===== src/rtl/bram_lsu_pkg.sv =====
// Shared encodings for the block-RAM load/store port.
// Size codes, FSM states and lane width.
package bram_lsu_pkg;

    localparam logic [1:0] SZ_B = 2'b00;
    localparam logic [1:0] SZ_H = 2'b01;
    localparam logic [1:0] SZ_W = 2'b10;
    localparam logic [1:0] SZ_X = 2'b11;

    localparam int LANE_W = 8;

    typedef enum logic [1:0] {
        IDLE     = 2'b00,
        LD_WAIT  = 2'b01,
        ST_MERGE = 2'b10
    } state_t;

endpackage


===== src/rtl/bram_lane_align.sv =====
// Lane extraction/extension for loads and lane merge for SB/SH.
// Purely combinational; shared by the load and merge paths.
module bram_lane_align
    import bram_lsu_pkg::*;
(
    input  logic [31:0] word,
    input  logic [1:0]  offset,
    input  logic [1:0]  size,
    input  logic        is_unsigned,
    input  logic [31:0] wdata,
    output logic [31:0] ldata,
    output logic [31:0] mdata
);

    logic [31:0] lane;
    logic [15:0] half;
    logic        sb;
    logic        sh;

    assign lane = word >> {offset, 3'b000};
    assign half = offset[1] ? word[31:16] : word[15:0];
    assign sb   = ~is_unsigned & lane[7];
    assign sh   = ~is_unsigned & half[15];

    always_comb begin
        ldata = word;
        mdata = wdata;
        unique case (1'b1)
            (size == SZ_B): begin
                ldata = {{24{sb}}, lane[7:0]};
                mdata = word;
                mdata[{offset, 3'b000} +: LANE_W] = wdata[7:0];
            end
            (size == SZ_H): begin
                ldata = {{16{sh}}, half};
                mdata = word;
                mdata[{offset[1], 4'b0000} +: 2*LANE_W] = wdata[15:0];
            end
            default: begin
                ldata = word;
                mdata = wdata;
            end
        endcase
    end

endmodule


===== src/rtl/bram_lsu_port.sv =====
// Load/store front-end for a single-port 32-bit block RAM.
// SB/SH use read-modify-write since the RAM has no byte enables.
module bram_lsu_port
    import bram_lsu_pkg::*;
#(
    parameter int DEPTH     = 256,
    parameter int DEPTH_LOG = 8
) (
    input  logic                 clk,
    input  logic                 resetb,
    input  logic                 req,
    input  logic                 req_we,
    input  logic [31:0]          req_addr,
    input  logic [1:0]           req_size,
    input  logic                 req_unsigned,
    input  logic [31:0]          req_wdata,
    output logic                 ready,
    output logic                 ack,
    output logic                 err,
    output logic [31:0]          rdata,
    output logic                 mem_en,
    output logic                 mem_we,
    output logic [DEPTH_LOG-1:0] mem_addr,
    output logic [31:0]          mem_di,
    input  logic [31:0]          mem_do
);

    state_t               state;
    state_t               state_d;
    logic [1:0]           off_q;
    logic [1:0]           size_q;
    logic                 uns_q;
    logic [15:0]          wdata_q;
    logic [DEPTH_LOG-1:0] addr_q;

    logic        accept;
    logic        mis;
    logic        go;
    logic        is_sw;
    logic        en_c;
    logic        we_c;
    logic        ack_d;
    logic        err_d;
    logic [31:0] ldata;
    logic [31:0] mdata;
    logic        unused_ok;

    assign unused_ok = ^{req_addr[31:DEPTH_LOG+2], DEPTH[0]};

    assign accept = (state == IDLE) & req;
    assign mis    = ((req_size == SZ_H) & req_addr[0])
                  | ((req_size == SZ_W) & (req_addr[1:0] != 2'b00))
                  | (req_size == SZ_X);
    assign go     = accept & ~mis;
    assign is_sw  = req_we & (req_size == SZ_W);

    bram_lane_align u_align (
        .word        (mem_do),
        .offset      (off_q),
        .size        (size_q),
        .is_unsigned (uns_q),
        .wdata       ({16'h0000, wdata_q}),
        .ldata       (ldata),
        .mdata       (mdata)
    );

    always_ff @(posedge clk or negedge resetb) begin
        if (!resetb) state <= IDLE;
        else         state <= state_d;
    end

    always_comb begin
        state_d = state;
        unique case (1'b1)
            (state == IDLE): begin
                if (go & ~req_we)     state_d = LD_WAIT;
                else if (go & ~is_sw) state_d = ST_MERGE;
                else                  state_d = IDLE;
            end
            default: state_d = IDLE;
        endcase
    end

    always_comb begin
        en_c     = 1'b0;
        we_c     = 1'b0;
        ack_d    = 1'b0;
        err_d    = 1'b0;
        mem_addr = addr_q;
        mem_di   = mdata;
        unique case (1'b1)
            (state == IDLE): begin
                en_c     = go;
                we_c     = go & is_sw;
                ack_d    = accept & (mis | is_sw);
                err_d    = accept & mis;
                mem_addr = req_addr[DEPTH_LOG+1:2];
                mem_di   = req_wdata;
            end
            (state == ST_MERGE): begin
                en_c  = 1'b1;
                we_c  = 1'b1;
                ack_d = 1'b1;
            end
            default: ack_d = 1'b1;
        endcase
    end

    // Gate RAM strobes with reset so an abandoned RMW never writes.
    assign mem_en = en_c & resetb;
    assign mem_we = we_c & resetb;
    assign ready  = (state == IDLE) & resetb;

    always_ff @(posedge clk or negedge resetb) begin
        if (!resetb) begin
            ack     <= 1'b0;
            err     <= 1'b0;
            rdata   <= 32'h0;
            off_q   <= 2'b00;
            size_q  <= SZ_B;
            uns_q   <= 1'b0;
            wdata_q <= 16'h0;
            addr_q  <= '0;
        end else begin
            ack <= ack_d;
            err <= err_d;
            if (state == LD_WAIT) rdata <= ldata;
            if (accept) begin
                off_q   <= req_addr[1:0];
                size_q  <= req_size;
                uns_q   <= req_unsigned;
                wdata_q <= req_wdata[15:0];
                addr_q  <= req_addr[DEPTH_LOG+1:2];
            end
        end
    end

endmodule


===== config.mk =====
export PLATFORM = ihp-sg13g2
export DESIGN_NAME = bram_lsu_port
export DESIGN_NICKNAME = d
export VERILOG_FILES = /design/src/rtl/bram_lsu_pkg.sv /design/src/rtl/bram_lane_align.sv /design/src/rtl/bram_lsu_port.sv
export SDC_FILE = /design/constraint.sdc
export NUM_CORES = 1
export LEC_CHECK = 0
export BUFFER_PORTS_ARGS = -buffer_cell sg13g2_buf_2
export CAP_MARGIN = 20
export CORE_AREA = 18 18 170 173
export CTS_CLUSTER_SIZE = 7
export DETAILED_ROUTE_END_ITERATION = 12
export DIE_AREA = 0 0 188 191
export PLACE_DENSITY = 0.72
export SLEW_MARGIN = 40
export SYNTH_ARGS = -nofsm -noshare
export SYNTH_HDL_FRONTEND = slang
export SYNTH_HIERARCHICAL = 1
export SYNTH_SLANG_ARGS = --single-unit

===== constraint.sdc =====
create_clock -name clk -period 1.06 [get_ports clk]
set_input_delay 0.159 -clock clk [delete_from_list [all_inputs] [get_ports clk]]
set_output_delay 0.159 -clock clk [all_outputs]
set_load 0.02 [all_outputs]

**After elaboration in Yosys (flattened, before gate mapping)**

Cells that the tools add are included.

- Register bits: 65
- Word-level logic and storage cells: 61
- Input port bits: 103
- Output and inout port bits: 77

- Shifts and indexed selects: 5
- Bitwise logic cells: 22
- Eq/ne operators: 6
- Add/sub/neg operators: 2
- Reduce and logical (&&, ||, !) cells: 3
- Muxes and demuxes: 14

Operators by type and width:

| cell | number |
|---|---|
| case mux 32 bit (2 select lines) | 2 |
| bitwise mux 32 bit | 2 |
| 2-to-1 mux 32 bit | 1 |
| variable shift 16 x 7 -> 32 bit (first input constant) | 1 |
| variable shift 8 x 7 -> 32 bit (first input constant) | 1 |
| variable part select 16 x 7 -> 32 bit | 1 |
| variable part select 8 x 7 -> 32 bit | 1 |
| right shift 32 x 5 -> 8 bit | 1 |
| 2-to-1 mux 16 bit | 1 |
| AND 1 bit | 15 |
| negation 5 -> 7 bit | 2 |
| 2-to-1 mux 8 bit | 1 |
| == test 2 x 1 -> 1 bit (second input constant) | 3 |
| == test 2 bit (second input constant) | 3 |
| 2-to-1 mux 2 bit | 3 |
| zero test 2 bit | 2 |
| inverter 1 bit | 4 |
| case mux 1 bit (2 select lines) | 2 |
| OR 1 bit | 3 |
| 2-to-1 mux 1 bit | 2 |
| nonzero test 2 bit | 1 |

**Longest topological paths before layout**

Gate-level depths: netlist (run 1).

- Depth in word-level cells: 10
- Mapped depth: 8
- Gate-level depth less buffers: 5

**Hierarchy**

The synthesis (run 1) kept the hierarchy.

By module, submodules not included:

| module | instances | seq. area each (um^2) | cells each | area each (um^2) |
|---|---|---|---|---|
| bram_lsu_port | 1 | 3184.3 | 201 | 5465.0 |
| bram_lane_align | 1 | 0.0 | 224 | 2514.6 |

**Worst setup path before layout (run 1)**

No wires, ideal clock.

- Path type: register to output
- Start point: register off_q[0]
- End point: output mem_di[16]
- Cell stages (with the launch flop): 7
- Required time: 901 ps
- Setup slack: -61 ps
- Arrival time: 962 ps
- Path buffers: 1
- Path through: dfrbpq_1 -> nand2b_1 -> buf_8 -> nand2_2 -> mux2_1 -> mux2_1 -> mux2_1

- Cells in the longest elaborated chain, start to end: 5
- Elaborated cells between the ends (all ways): 6
- Those cells by class: add/sub (1); shift (2); mux (3)

Ends and longest elaborated chain:

| what | line | text |
|---|---|---|
| start, declared | bram_lsu_port.sv:30 | `logic [1:0] off_q;` |
| start signal, assigned | bram_lsu_port.sv:129 | `off_q <= req_addr[1:0];` |
| negation 5 -> 7 bit (*) | bram_lane_align.sv:32 | `mdata[{offset, 3'b000} +: LANE_W] = wdata[7:0];` |
| variable part select 8 x 7 -> 32 bit or variable shift 8 x 7 -> 32 bit (tied branches) | bram_lane_align.sv:32 |  |
| bitwise mux 32 bit (*) | bram_lane_align.sv:32 |  |
| case mux 32 bit (2 select lines) (*) | bram_lane_align.sv:28 | `unique case (1'b1)` |
| net mdata[16] | bram_lsu_port.sv:45 | `logic [31:0] mdata;` |
| 2-to-1 mux 32 bit (*) | bram_lsu_port.sv:91 | `unique case (1'b1)` |
| end, declared | bram_lsu_port.sv:24 | `output logic [31:0] mem_di,` |

Mark *: on every way through the listed nets, which the timed path passes. The rest lies on a longest branch.

**Final worst setup path (run 1)**

- Start point: register size_q[0]
- End point: output mem_di[18]

- Cells in the longest elaborated chain, start to end: 3
- Elaborated cells between the ends (all ways): 4
- Those cells by class: eq/ne (1); mux (2); reduce/logical (1)

Ends and longest elaborated chain:

| what | line | text |
|---|---|---|
| start, declared | bram_lsu_port.sv:31 | `logic [1:0] size_q;` |
| start signal, assigned | bram_lsu_port.sv:130 | `size_q <= req_size;` |
| == test 2 x 1 -> 1 bit or zero test 2 bit (tied branches) | bram_lane_align.sv:34, bram_lane_align.sv:29 |  |
| case mux 32 bit (2 select lines) (*) | bram_lane_align.sv:28 |  |
| net mdata[18] | bram_lsu_port.sv:45 |  |
| 2-to-1 mux 32 bit (*) | bram_lsu_port.sv:91 |  |

Marked as above.

==> metrics.md, run 1 <==
| Metric | Value |
|---|---|
| Wl on Metal2 | 12030 um |
| GPL Wtd Cong | 0.5929 |
| Initial antenna violation count | 0 |
| Max_cap viols | 0 |
| Finished Layout Cells | 710 |
| DP HPWL | 18710 um |
| Tapcell count | 0 |
| CTS max path bufs | 2 |
| I/O pins | 180 |
| Starting Density | 34.80% |
| Die W | 188 um |
| Worst-case clock skew | 4.965 ps |
| Die area | 35910 um2 |
| Synth-to-Final Area Change | 46.90% |
| CTS tree | done |
| Status | complete, but fails checks |
| Gr ovfl total | 0 |
| Yosys warnings | 4 |
| Origin of the worst min-delay path | req_we |
| Worst skew pair latency | 290 ps |
| Peak supply drop | 10.55 mV |
| Routed len/inst | 32.75 um |
| First-pass GRT wire length | 34070 um |
| CP Max Fanout | 5 |
| Max-fanout violation count | 1 |
| Setup violations, final | 75 |
| Startpoint types | flop |
| Mapped cell area | 7982 um2 |
| Syn_area_per_cell | 18.78 um2 |
| Hold Crit Depth | 2 |
| Unrepaired setup endpoints after global routing | true |
| Routed vias | 4216 |
| Max Fclk | 676.3 MHz |
| Pleak | 820.9 nW |
| PwrDens | 947.4 nW/um2 |
| Final min period | 1479 ps |
| Tightest Pin Transition | 241.6 ps |
| Worst path required time | 900 ps |
| Number of hold buffers added after CTS | 0 |
| Ant. Diodes | 0 |
| Primary FF master, synth | dfrbpq_1 |
| Final number of max-transition violations | 0 |
| PortBufs | 157 |
| Dpl cells | 657 |
| Ratio of cells with drive above 1 in the final layout | 41.41% |
| Synthesized flop and latch total | 65 |
| R2R depth | 7 |
| Metal4 Wirelength | 752 um |
| Vias per std cell | 5.938 |
| Critical Path Sink Type | output port |
| CTS Buf Count | 17 |
| Post-layout worst setup margin | -418.6 ps |
| Die height | 191 um |
| FF-to-FF End | rdata[28]$_DFFE_PN0P_ |
| Total core area | 22930 um2 |
| RR Startpoint | off_q[1]$_DFFE_PN0P_ |
| H-tree depth | 4 |
| Register area share after synthesis | 39.91% |
| Row count | 40 |
| Library cells used by synthesis | 30 |
| Metal3 wire len | 10450 um |
| WS Path Type | reg2out |
| Clock slew seen by the registers of the worst setup and hold paths | 30 ps |
| Total Routing Usage GR | 8.576% |
| Hold crit path type | in2reg |
| Sink Count | 65 |
| Number of global-route vias before repair | 4461 |
| Synth Instances | 425 |
| PnR Total Power | 11.11 mW |
| Failing checks | fanout limit, setup timing |
| Slew headroom | 90.36% |
| Antenna-violating nets left | 0 |
| Clock Tree Root | buf_8 |
| Final number of hold-violating endpoints | 0 |
| Reg2Reg Setup Slack | -140 ps |
| Drt first pass iters | 4 |
| Drt drc | 0 |
| DRT iter0 DRCs | 276 |
| Routed WL | 23260 um |
| Hold EP | state[0]$_DFF_PN0_ |
| Fin crit share | 139.5% |
| NumNets Final | 800 |
| Largest net degree at the start of global routing | 17 |
| WP data arrival | 1320 ps |
| Place WS | -173.6 ps |
## how the worst max path moves through the flow
stage / start / cells past startpoint / end / slack, ps
after floorplan: size_q[0]$_DFFE_PN0P_ / 6 / mem_di[16] / -10
after global placement: off_q[1]$_DFFE_PN0P_ / 8 / mem_di[12] / -140
after detailed placement: off_q[1]$_DFFE_PN0P_ / 7 / mem_di[29] / -170
after CTS: size_q[0]$_DFFE_PN0P_ / 7 / mem_di[23] / -390
after global routing: size_q[0]$_DFFE_PN0P_ / 7 / mem_di[16] / -460
final: size_q[0]$_DFFE_PN0P_ / 7 / mem_di[18] / -420
## registers in the layout, indices dropped and copies added (netlist names)
name / count
err: 1
addr_q: 8
state: 2
size_q: 2
wdata_q: 16
off_q: 2
uns_q: 1
rdata: 32
ack: 1
## layout by cell type (no fill, tap or decap), types with 3 or more instances in the layout
| cell type | instances |
|---|---|
| buf_8 | 52 |
| nor2_1 | 7 |
| mux2_1 | 113 |
| buf_4 | 8 |
| a21o_1 | 9 |
| buf_16 | 17 |
| buf_1 | 65 |
| buf_2 | 148 |
| nand2_2 | 14 |
| tielo | 16 |
| mux2_2 | 22 |
| o21ai_1 | 22 |
| a22oi_1 | 53 |
| inv_1 | 34 |
| dfrbpq_1 | 60 |
| nor3_1 | 3 |
| dfrbpq_2 | 5 |
| nor2b_1 | 18 |
| a21oi_2 | 16 |
| nor2b_2 | 3 |
| nand2_1 | 6 |
## repair_timing
| action | 4_1_cts | 5_1_grt |
|---|---|---|
| pin swaps | 33 | 24 |
| setup buffers | 29 | 8 |
| endpoints found under the setup margin | 70 | 75 |
| gates resized for setup | 63 | 42 |
| cloned | 0 | 0 |
## report_power, final
part / switching [mW] / internal, mW
Clock: 0.955 / 2.30
Sequential: 0.276 / 4.17
Combinational: 1.59 / 1.82
Total: 2.82 / 8.29
## synthesized netlist by cell type (2+ instances only)
| cell type | n | area share (%) |
|---|---|---|
| a21o_1 | 9 | 1.4 |
| a21oi_1 | 8 | 0.91 |
| a21oi_2 | 10 | 1.8 |
| a22oi_1 | 53 | 7.2 |
| and2_1 | 4 | 0.45 |
| buf_1 | 8 | 0.73 |
| buf_2 | 8 | 0.91 |
| buf_4 | 9 | 1.6 |
| buf_8 | 9 | 2.7 |
| dfrbpq_1 | 65 | 40 |
| inv_1 | 21 | 1.4 |
| mux2_1 | 132 | 30 |
| mux2_2 | 3 | 0.75 |
| nand2_1 | 17 | 1.5 |
| nand2_2 | 3 | 0.41 |
| nand3b_1 | 2 | 0.32 |
| nor2_1 | 7 | 0.64 |
| nor2_2 | 2 | 0.27 |
| nor2b_1 | 21 | 2.4 |
| nor3_1 | 3 | 0.34 |
| o21ai_1 | 22 | 2.5 |
## layout make-up
| class | count | area [um2] |
|---|---|---|
| clock buffers | 17 | 749.3 |
| clock inverters | 15 | 81.65 |
| fillers | 1245 | 11210 |
| inverters | 21 | 121.6 |
| multi-input cells | 303 | 4284 |
| flip-flops and latches | 65 | 3193 |
| tie cells | 16 | 116.1 |
| repair buffers | 273 | 3179 |
## worst max-delay path: stages, from the launching register on
cell      delay, ps
dfrbpq_2        200
nand2b_2        120
nand2_2          70
buf_8            90
mux2_1          150
mux2_1          150
mux2_2          160
buf_8            90
## cells by family after synthesis
group,share of synthesized area (%)
other cells,0.09095
mux,30.76
compound gates,14.05
flops,39.91
buf+inv,7.936
simple gates,7.253
## per-stage QoR
| stage | util (%) | instance area (um2) | hold WS [ps] | TNS [ps] |
|---|---|---|---|---|
| 2_1_floorplan | - | 8154 | 217.7 | -135.8 |
| 3_3_place_gp | 43.26 | 9921 | 306.2 | -4843 |
| 3_5_place_dp | 43.26 | 9921 | 309.5 | -6574 |
| 4_1_cts | 49.98 | 11460 | 5.258 | -17000 |
| 5_1_grt | 51.12 | 11720 | 9.858 | -20210 |
| 6_report | 51.12 | 11720 | 20.41 | -16510 |
## metal layers
layer   global-route usage [%]  share of wire (%)  vias to the layer above
Metal1                       -                  -                     2143
Metal2                   21.56                 52                     1916
Metal3                   13.68                 45                      153
Metal4                 0.03771                3.2                        4
Metal5                       0               0.12                        -
(Power assumes the default switching activity.)
==> inputs of run 2 (changes only) <==
--- a/config.mk
+++ b/config.mk
@@ -12,6 +12,7 @@
 export DETAILED_ROUTE_END_ITERATION = 12
 export DIE_AREA = 0 0 188 191
 export PLACE_DENSITY = 0.72
+export RECOVER_POWER = 100
 export SLEW_MARGIN = 40
 export SYNTH_ARGS = -nofsm -noshare
 export SYNTH_HDL_FRONTEND = slang
==> run 2 against run 1 <==
Net effect: the flow still finishes with violations (fanout limit, setup timing); clock skew hardly changed; final cell count is the same; first-iteration DRC count is 4.7% higher; sequential power barely moved; total power decreased by 1.0%; sequential share of layout area up 0.20 points; count of clock-buffer cells in the layout is the same; largest cell class unchanged; largest power group unchanged; highest routed layer is now Metal4.
==> metrics.md, run 2 (synthesis gave the netlist of run 1 again) <==
| Metric | Value |
|---|---|
| Status | complete, but fails checks |
| Failing checks | fanout limit, setup timing |
| Switching pwr | 2.809 mW |
| Worst path required time | 900 ps |
| Initial antenna violation count | 0 |
| Vias per std cell | 5.955 |
| Top reg by flops | rdata |
| CP Max Fanout | 5 |
| Row count | 40 |
| Dpl cell area | 9921 um2 |
| Pleak | 822.3 nW |
| Max Fclk | 676.5 MHz |
| Hold crit path type | in2reg |
| Dpl cells | 657 |
| WS Path Type | reg2out |
| Tightest Pin Transition | 250.4 ps |
| Peak supply drop | 10.54 mV |
| Worst-case clock skew | 5.089 ps |
| Clock power frac | 29.6% |
| Fin crit share | 139.5% |
| Fillcell total | 1258 |
| Critical Path Sink Type | output port |
| Sw Ratio | 25.55% |
| Final min period | 1478 ps |
| I/O pins | 180 |
| Routed vias | 4228 |
| CTS Buf Count | 17 |
| CTS max path bufs | 2 |
| Die height | 191 um |
| Final number of max-transition violations | 0 |
| Max FFs per register | 32 |
| Drt drc | 0 |
| Fin area | 11640 um2 |
| Final number of hold-violating endpoints | 0 |
| Synth-to-Final Area Change | 45.85% |
| Clock Tree Root | buf_8 |
| Largest net degree at the start of global routing | 17 |
| DP HPWL | 18710 um |
| Total Routing Usage GR | 8.576% |
| Gr ovfl total | 0 |
| Int Pwr | 8.184 mW |
| Slew headroom | 90.02% |
| Max-fanout violation count | 1 |
| Register area | 3193 um2 |
| Number of global-route vias before repair | 4461 |
| Ant. Diodes | 0 |
| Routed WL | 23220 um |
| H-tree depth | 4 |
| NumNets Final | 800 |
| PortBufs | 157 |
| Drt first pass iters | 4 |
| Sink Count | 65 |
| Gate power share | 30.0% |
| CTS tree | done |
| PwrDens | 944.5 nW/um2 |
| Number of hold buffers added after CTS | 0 |
| First-pass GRT wire length | 34070 um |
| WP data arrival | 1320 ps |
| Tapcell count | 0 |
| Setup violations, final | 81 |
| Die area | 35910 um2 |
| Total core area | 22930 um2 |
| Antenna-violating nets left | 0 |
| Ratio of cells with drive above 1 in the final layout | 36.20% |
| Routed len/inst | 32.71 um |
| Worst skew pair latency | 290 ps |
| Multi-input logic area | 4280 um2 |
| Starting Density | 34.80% |
| Clock slew seen by the registers of the worst setup and hold paths | 30 ps |
| Startpoint types | flop |
| Max_cap viols | 0 |
| Final Util | 50.76% |
| Post-layout worst setup margin | -418.2 ps |
| DRT iter0 DRCs | 289 |
| Finished Layout Cells | 710 |
| Die W | 188 um |
| Sequential power share | 40.4% |
| Largest regs | rdata x32, wdata_q x16, addr_q x8 |
| Unrepaired setup endpoints after global routing | true |
| Most frequent cells in the layout | 113 x mux2_1, 113 x buf_2, 101 x buf_1 |
| GPL Wtd Cong | 0.5929 |
[run 2: power by group through the flow]
stage          Combinational [mW]  Sequential, mW  Clock [mW]
6_report                     3.30            4.44        3.25
5_1_grt                      3.54            4.50        3.40
4_1_cts                      3.29            4.45        3.29
3_5_place_dp                 2.95            4.47           0
3_3_place_gp                 2.89            4.45           0
2_1_floorplan                1.54            4.68           0
[run 2: through the flow]
stage | hold WS [ps] | TNS (ps) | setup slack [ps] | power [mW]
after floorplan | 217.7 | -135.8 | -13.76 | 6.218
after global placement | 306.2 | -4843 | -136.2 | 7.338
after detailed placement | 309.5 | -6574 | -173.6 | 7.422
after CTS | 5.258 | -17000 | -392.9 | 11.03
after global routing | 9.858 | -21170 | -456.8 | 11.45
final | 21.16 | -16390 | -418.2 | 10.99
[run 2: path summary, 6_finish.rpt]
check	cells after the start	startpoint	slack, ps	endpoint
setup / recovery	7	size_q[0]$_DFFE_PN0P_	-420	mem_di[18]
hold / removal	2	req_we	20	state[0]$_DFF_PN0_
setup reg to reg	7	off_q[1]$_DFFE_PN0P_	-140	rdata[28]$_DFFE_PN0P_
hold reg to reg	1	rdata[22]$_DFFE_PN0P_	310	rdata[22]$_DFFE_PN0P_
max in group asynchronous	3	resetb	320	wdata_q[8]$_DFFE_PN0P_
min in group asynchronous	1	resetb	180	err$_DFF_PN0_
[run 2: timing repair]
item                                    4_1_cts  5_1_grt
gates resized for setup                      63       42
pin swaps                                    33       24
endpoints found under the setup margin       70       75
setup buffers                                29        8
[run 2: per-layer routing]
metal / vias up / GRT usage [%] / wire, um
Metal1: 2142 / - / -
Metal5: - / 0 / 0
Metal2: 1946 / 21.56 / 12050
Metal4: 0 / 0.03771 / 683
Metal3: 140 / 13.68 / 10490
[run 2: area by class of cell]
type	count	share of cell area [%]
clock buffers	17	6.437
clock inverters	15	0.7014
inverters	21	1.044
multi-input cells	303	36.77
flip-flops and latches	65	27.43
tie cells	16	0.9975
repair buffers	273	26.62
[run 2: critical path: stages (launching register included)]
cell and delay, ps:
dfrbpq_2 200, nand2b_2 120, nand2_2 70, buf_8 90, mux2_1 150, mux2_1 150, mux2_2 160, buf_8 90
==> inputs of run 3 (changes only) <==
--- a/config.mk
+++ b/config.mk
@@ -7,11 +7,11 @@
 export LEC_CHECK = 0
 export BUFFER_PORTS_ARGS = -buffer_cell sg13g2_buf_2
 export CAP_MARGIN = 20
-export CORE_AREA = 18 18 170 173
+export CORE_AREA = 18 18 150 153
 export CTS_CLUSTER_SIZE = 7
 export DETAILED_ROUTE_END_ITERATION = 12
-export DIE_AREA = 0 0 188 191
-export PLACE_DENSITY = 0.72
+export DIE_AREA = 0 0 168 171
+export PLACE_DENSITY = 0.89
 export RECOVER_POWER = 100
 export SLEW_MARGIN = 40
 export SYNTH_ARGS = -nofsm -noshare
==> run 3 against run 2 <==
Net effect: the flow still finishes with violations (fanout limit, setup timing); maximum frequency shrank 2.7%; global-route usage grew 2.3 points; count of clock-buffer cells in the layout unchanged; flip-flop and latch count is the same; first-iteration DRC count grew 24%; via count increased by 5.9%; sequential share of layout area grew 0.99 points; non-clock buffer count is 16 lower; clock skew shrank 0.77 ps; critical path depth is the same; critical path type unchanged; critical endpoint is now mem_di[23]; largest cell class unchanged; largest power group unchanged.
==> metrics.md, run 3 (synthesis gave the netlist of run 1 again) <==
| Metric | Value |
|---|---|
| GPL Wtd Cong | 0.5802 |
| Top reg by flops | rdata |
| R2R depth | 8 |
| RR Startpoint | off_q[1]$_DFFE_PN0P_ |
| PwrDens | 861.2 nW/um2 |
| Number of global-route vias before repair | 4387 |
| DP HPWL | 18210 um |
| DRT iter0 DRCs | 357 |
| Startpoint types | flop |
| WS Path Type | reg2out |
| Status | complete, but fails checks |
| PortBufs | 157 |
| Final min period | 1519 ps |
| Die area | 28730 um2 |
| Dpl cell area | 9854 um2 |
| CTS max path bufs | 2 |
| Max-fanout violation count | 1 |
| WP data arrival | 1360 ps |
| FF-to-FF End | rdata[17]$_DFFE_PN0P_ |
| Routed len/inst | 33.91 um |
| Final number of hold-violating endpoints | 0 |
| First-pass GRT wire length | 34190 um |
| Critical Path Sink Type | output port |
| Commonest non-fill, non-tap cell in the layout | mux2_1 |
| Sink Count | 65 |
| Unrepaired setup endpoints after global routing | true |
| Drt first pass iters | 5 |
| Fin crit share | 143.3% |
| Tapcell count | 0 |
| NumNets Final | 784 |
| Vias per std cell | 6.450 |
| Die height | 171 um |
| Slew headroom | 90.55% |
| Worst-case clock skew | 4.319 ps |
| Finished Layout Cells | 694 |
| Row count | 35 |
| Dpl cells | 643 |
| Hold EP | wdata_q[11]$_DFFE_PN0P_ |
| H-tree depth | 4 |
| Total Routing Usage GR | 10.92% |
| Hold crit path type | in2reg |
| Setup violations, final | 83 |
| Ant. Diodes | 0 |
| Synth-to-Final Area Change | 40.67% |
| Max FFs per register | 32 |
| Routed WL | 23530 um |
| Max Fclk | 658.2 MHz |
| Routed vias | 4476 |
| Most frequent cells in the layout | 113 x mux2_1, 112 x buf_2, 77 x buf_1 |
| Pleak | 495.0 nW |
| Peak supply drop | 11.59 mV |
| Hold Crit Depth | 2 |
| Largest regs | rdata x32, wdata_q x16, addr_q x8 |
| Post-layout worst setup margin | -459.4 ps |
| Clock Tree Root | buf_4 |
| Reg2Reg Setup Slack | -160 ps |
| Failing checks | fanout limit, setup timing |
| Starting Density | 45.87% |
| Total core area | 17400 um2 |
| Fin area | 11230 um2 |
| Ratio of cells with drive above 1 in the final layout | 36.89% |
| Drt drc | 0 |
| CTS tree | done |
| Initial antenna violation count | 0 |
| Final number of max-transition violations | 0 |
| Origin of the worst min-delay path | req_wdata[11] |
| Worst skew pair latency | 340 ps |
| CTS Buf Count | 17 |
| CP Max Fanout | 5 |
| Fillcell total | 817 |
| Tightest Pin Transition | 236.8 ps |
| Worst path required time | 900 ps |
| Gr ovfl total | 0 |
| Largest net degree at the start of global routing | 17 |
| Antenna-violating nets left | 0 |
| I/O pins | 180 |
| Clock slew seen by the registers of the worst setup and hold paths | 30 ps |
| Max_cap viols | 0 |
| Die W | 168 um |
run 3: changes by cell type in the layout (fill, tap and decap cells not counted), sizes merged:
| cell | delta |
|---|---|
| buf | -20 |
| dlygate4sd3 | +4 |
run 3: worst max-delay path by stage:
| stage | from | end | slack, ps | cells past startpoint |
|---|---|---|---|---|
| global route | size_q[0]$_DFFE_PN0P_ | mem_di[23] | -510 | 7 |
| global placement | off_q[1]$_DFFE_PN0P_ | rdata[20]$_DFFE_PN0P_ | -80 | 7 |
| floorplan | size_q[0]$_DFFE_PN0P_ | mem_di[16] | -10 | 6 |
| finish | size_q[0]$_DFFE_PN0P_ | mem_di[23] | -460 | 7 |
| detailed placement | off_q[1]$_DFFE_PN0P_ | rdata[20]$_DFFE_PN0P_ | -120 | 7 |
| CTS | off_q[0]$_DFFE_PN0P_ | mem_di[3] | -410 | 6 |
run 3: through the flow:
step | total power, mW | worst slack [ps] | hold slack [ps] | utilization (%) | setup TNS (ps)
2_1_floorplan | 6.218 | -13.76 | 217.7 | - | -135.8
6_report | 9.669 | -459.4 | 27.00 | 64.53 | -18500
3_3_place_gp | 7.250 | -78.19 | 303.3 | 56.63 | -2731
4_1_cts | 9.708 | -411.5 | 3.741 | 63.98 | -17530
5_1_grt | 10.09 | -514.0 | -4.721 | 64.53 | -24430
3_5_place_dp | 7.364 | -123.9 | 309.6 | 56.63 | -4873
run 3: worst max-delay path, cell delays in order (launching register included):
cell and delay, ps:
dfrbpq_2 210, nand2b_1 110, nand2_2 60, buf_2 80, mux2_1 180, mux2_1 140, mux2_2 160, buf_8 90
run 3: area by class of cell:
cell class	instances	area, um2	area share (%)
clock buffer	17	391.9	3.491
clock inverter	15	81.65	0.7272
inverter	21	121.6	1.083
multi-input combinational	303	4262	37.96
sequential	65	3192	28.43
tie	16	116.1	1.034
timing repair buffer	257	3063	27.28
run 3: routing by layer:
layer | wire, um | share of wire [%] | up-vias | global-route usage, %
Metal1 | - | - | 2109 | -
Metal2 | 12320 | 52 | 2095 | 29.37
Metal3 | 9719 | 41 | 270 | 15.72
Metal4 | 1472 | 6.3 | 2 | 0.4881
Metal5 | 19 | 0.081 | - | 0
run 3: what timing repair did:
item                                    in CTS  in global routing
setup buffers                               25                 10
hold endpoints to repair                     2                  3
hold buffers                                 1                  3
resized for setup                           75                 23
endpoints found under the setup margin      74                102
pin swaps                                   26                 13
cloned                                       0                  0
run 3: where the power goes:
group,internal (mW),switching (mW)
clock network,1.18,0.777
registers,4.17,0.278
logic,1.68,1.59
total,7.03,2.64
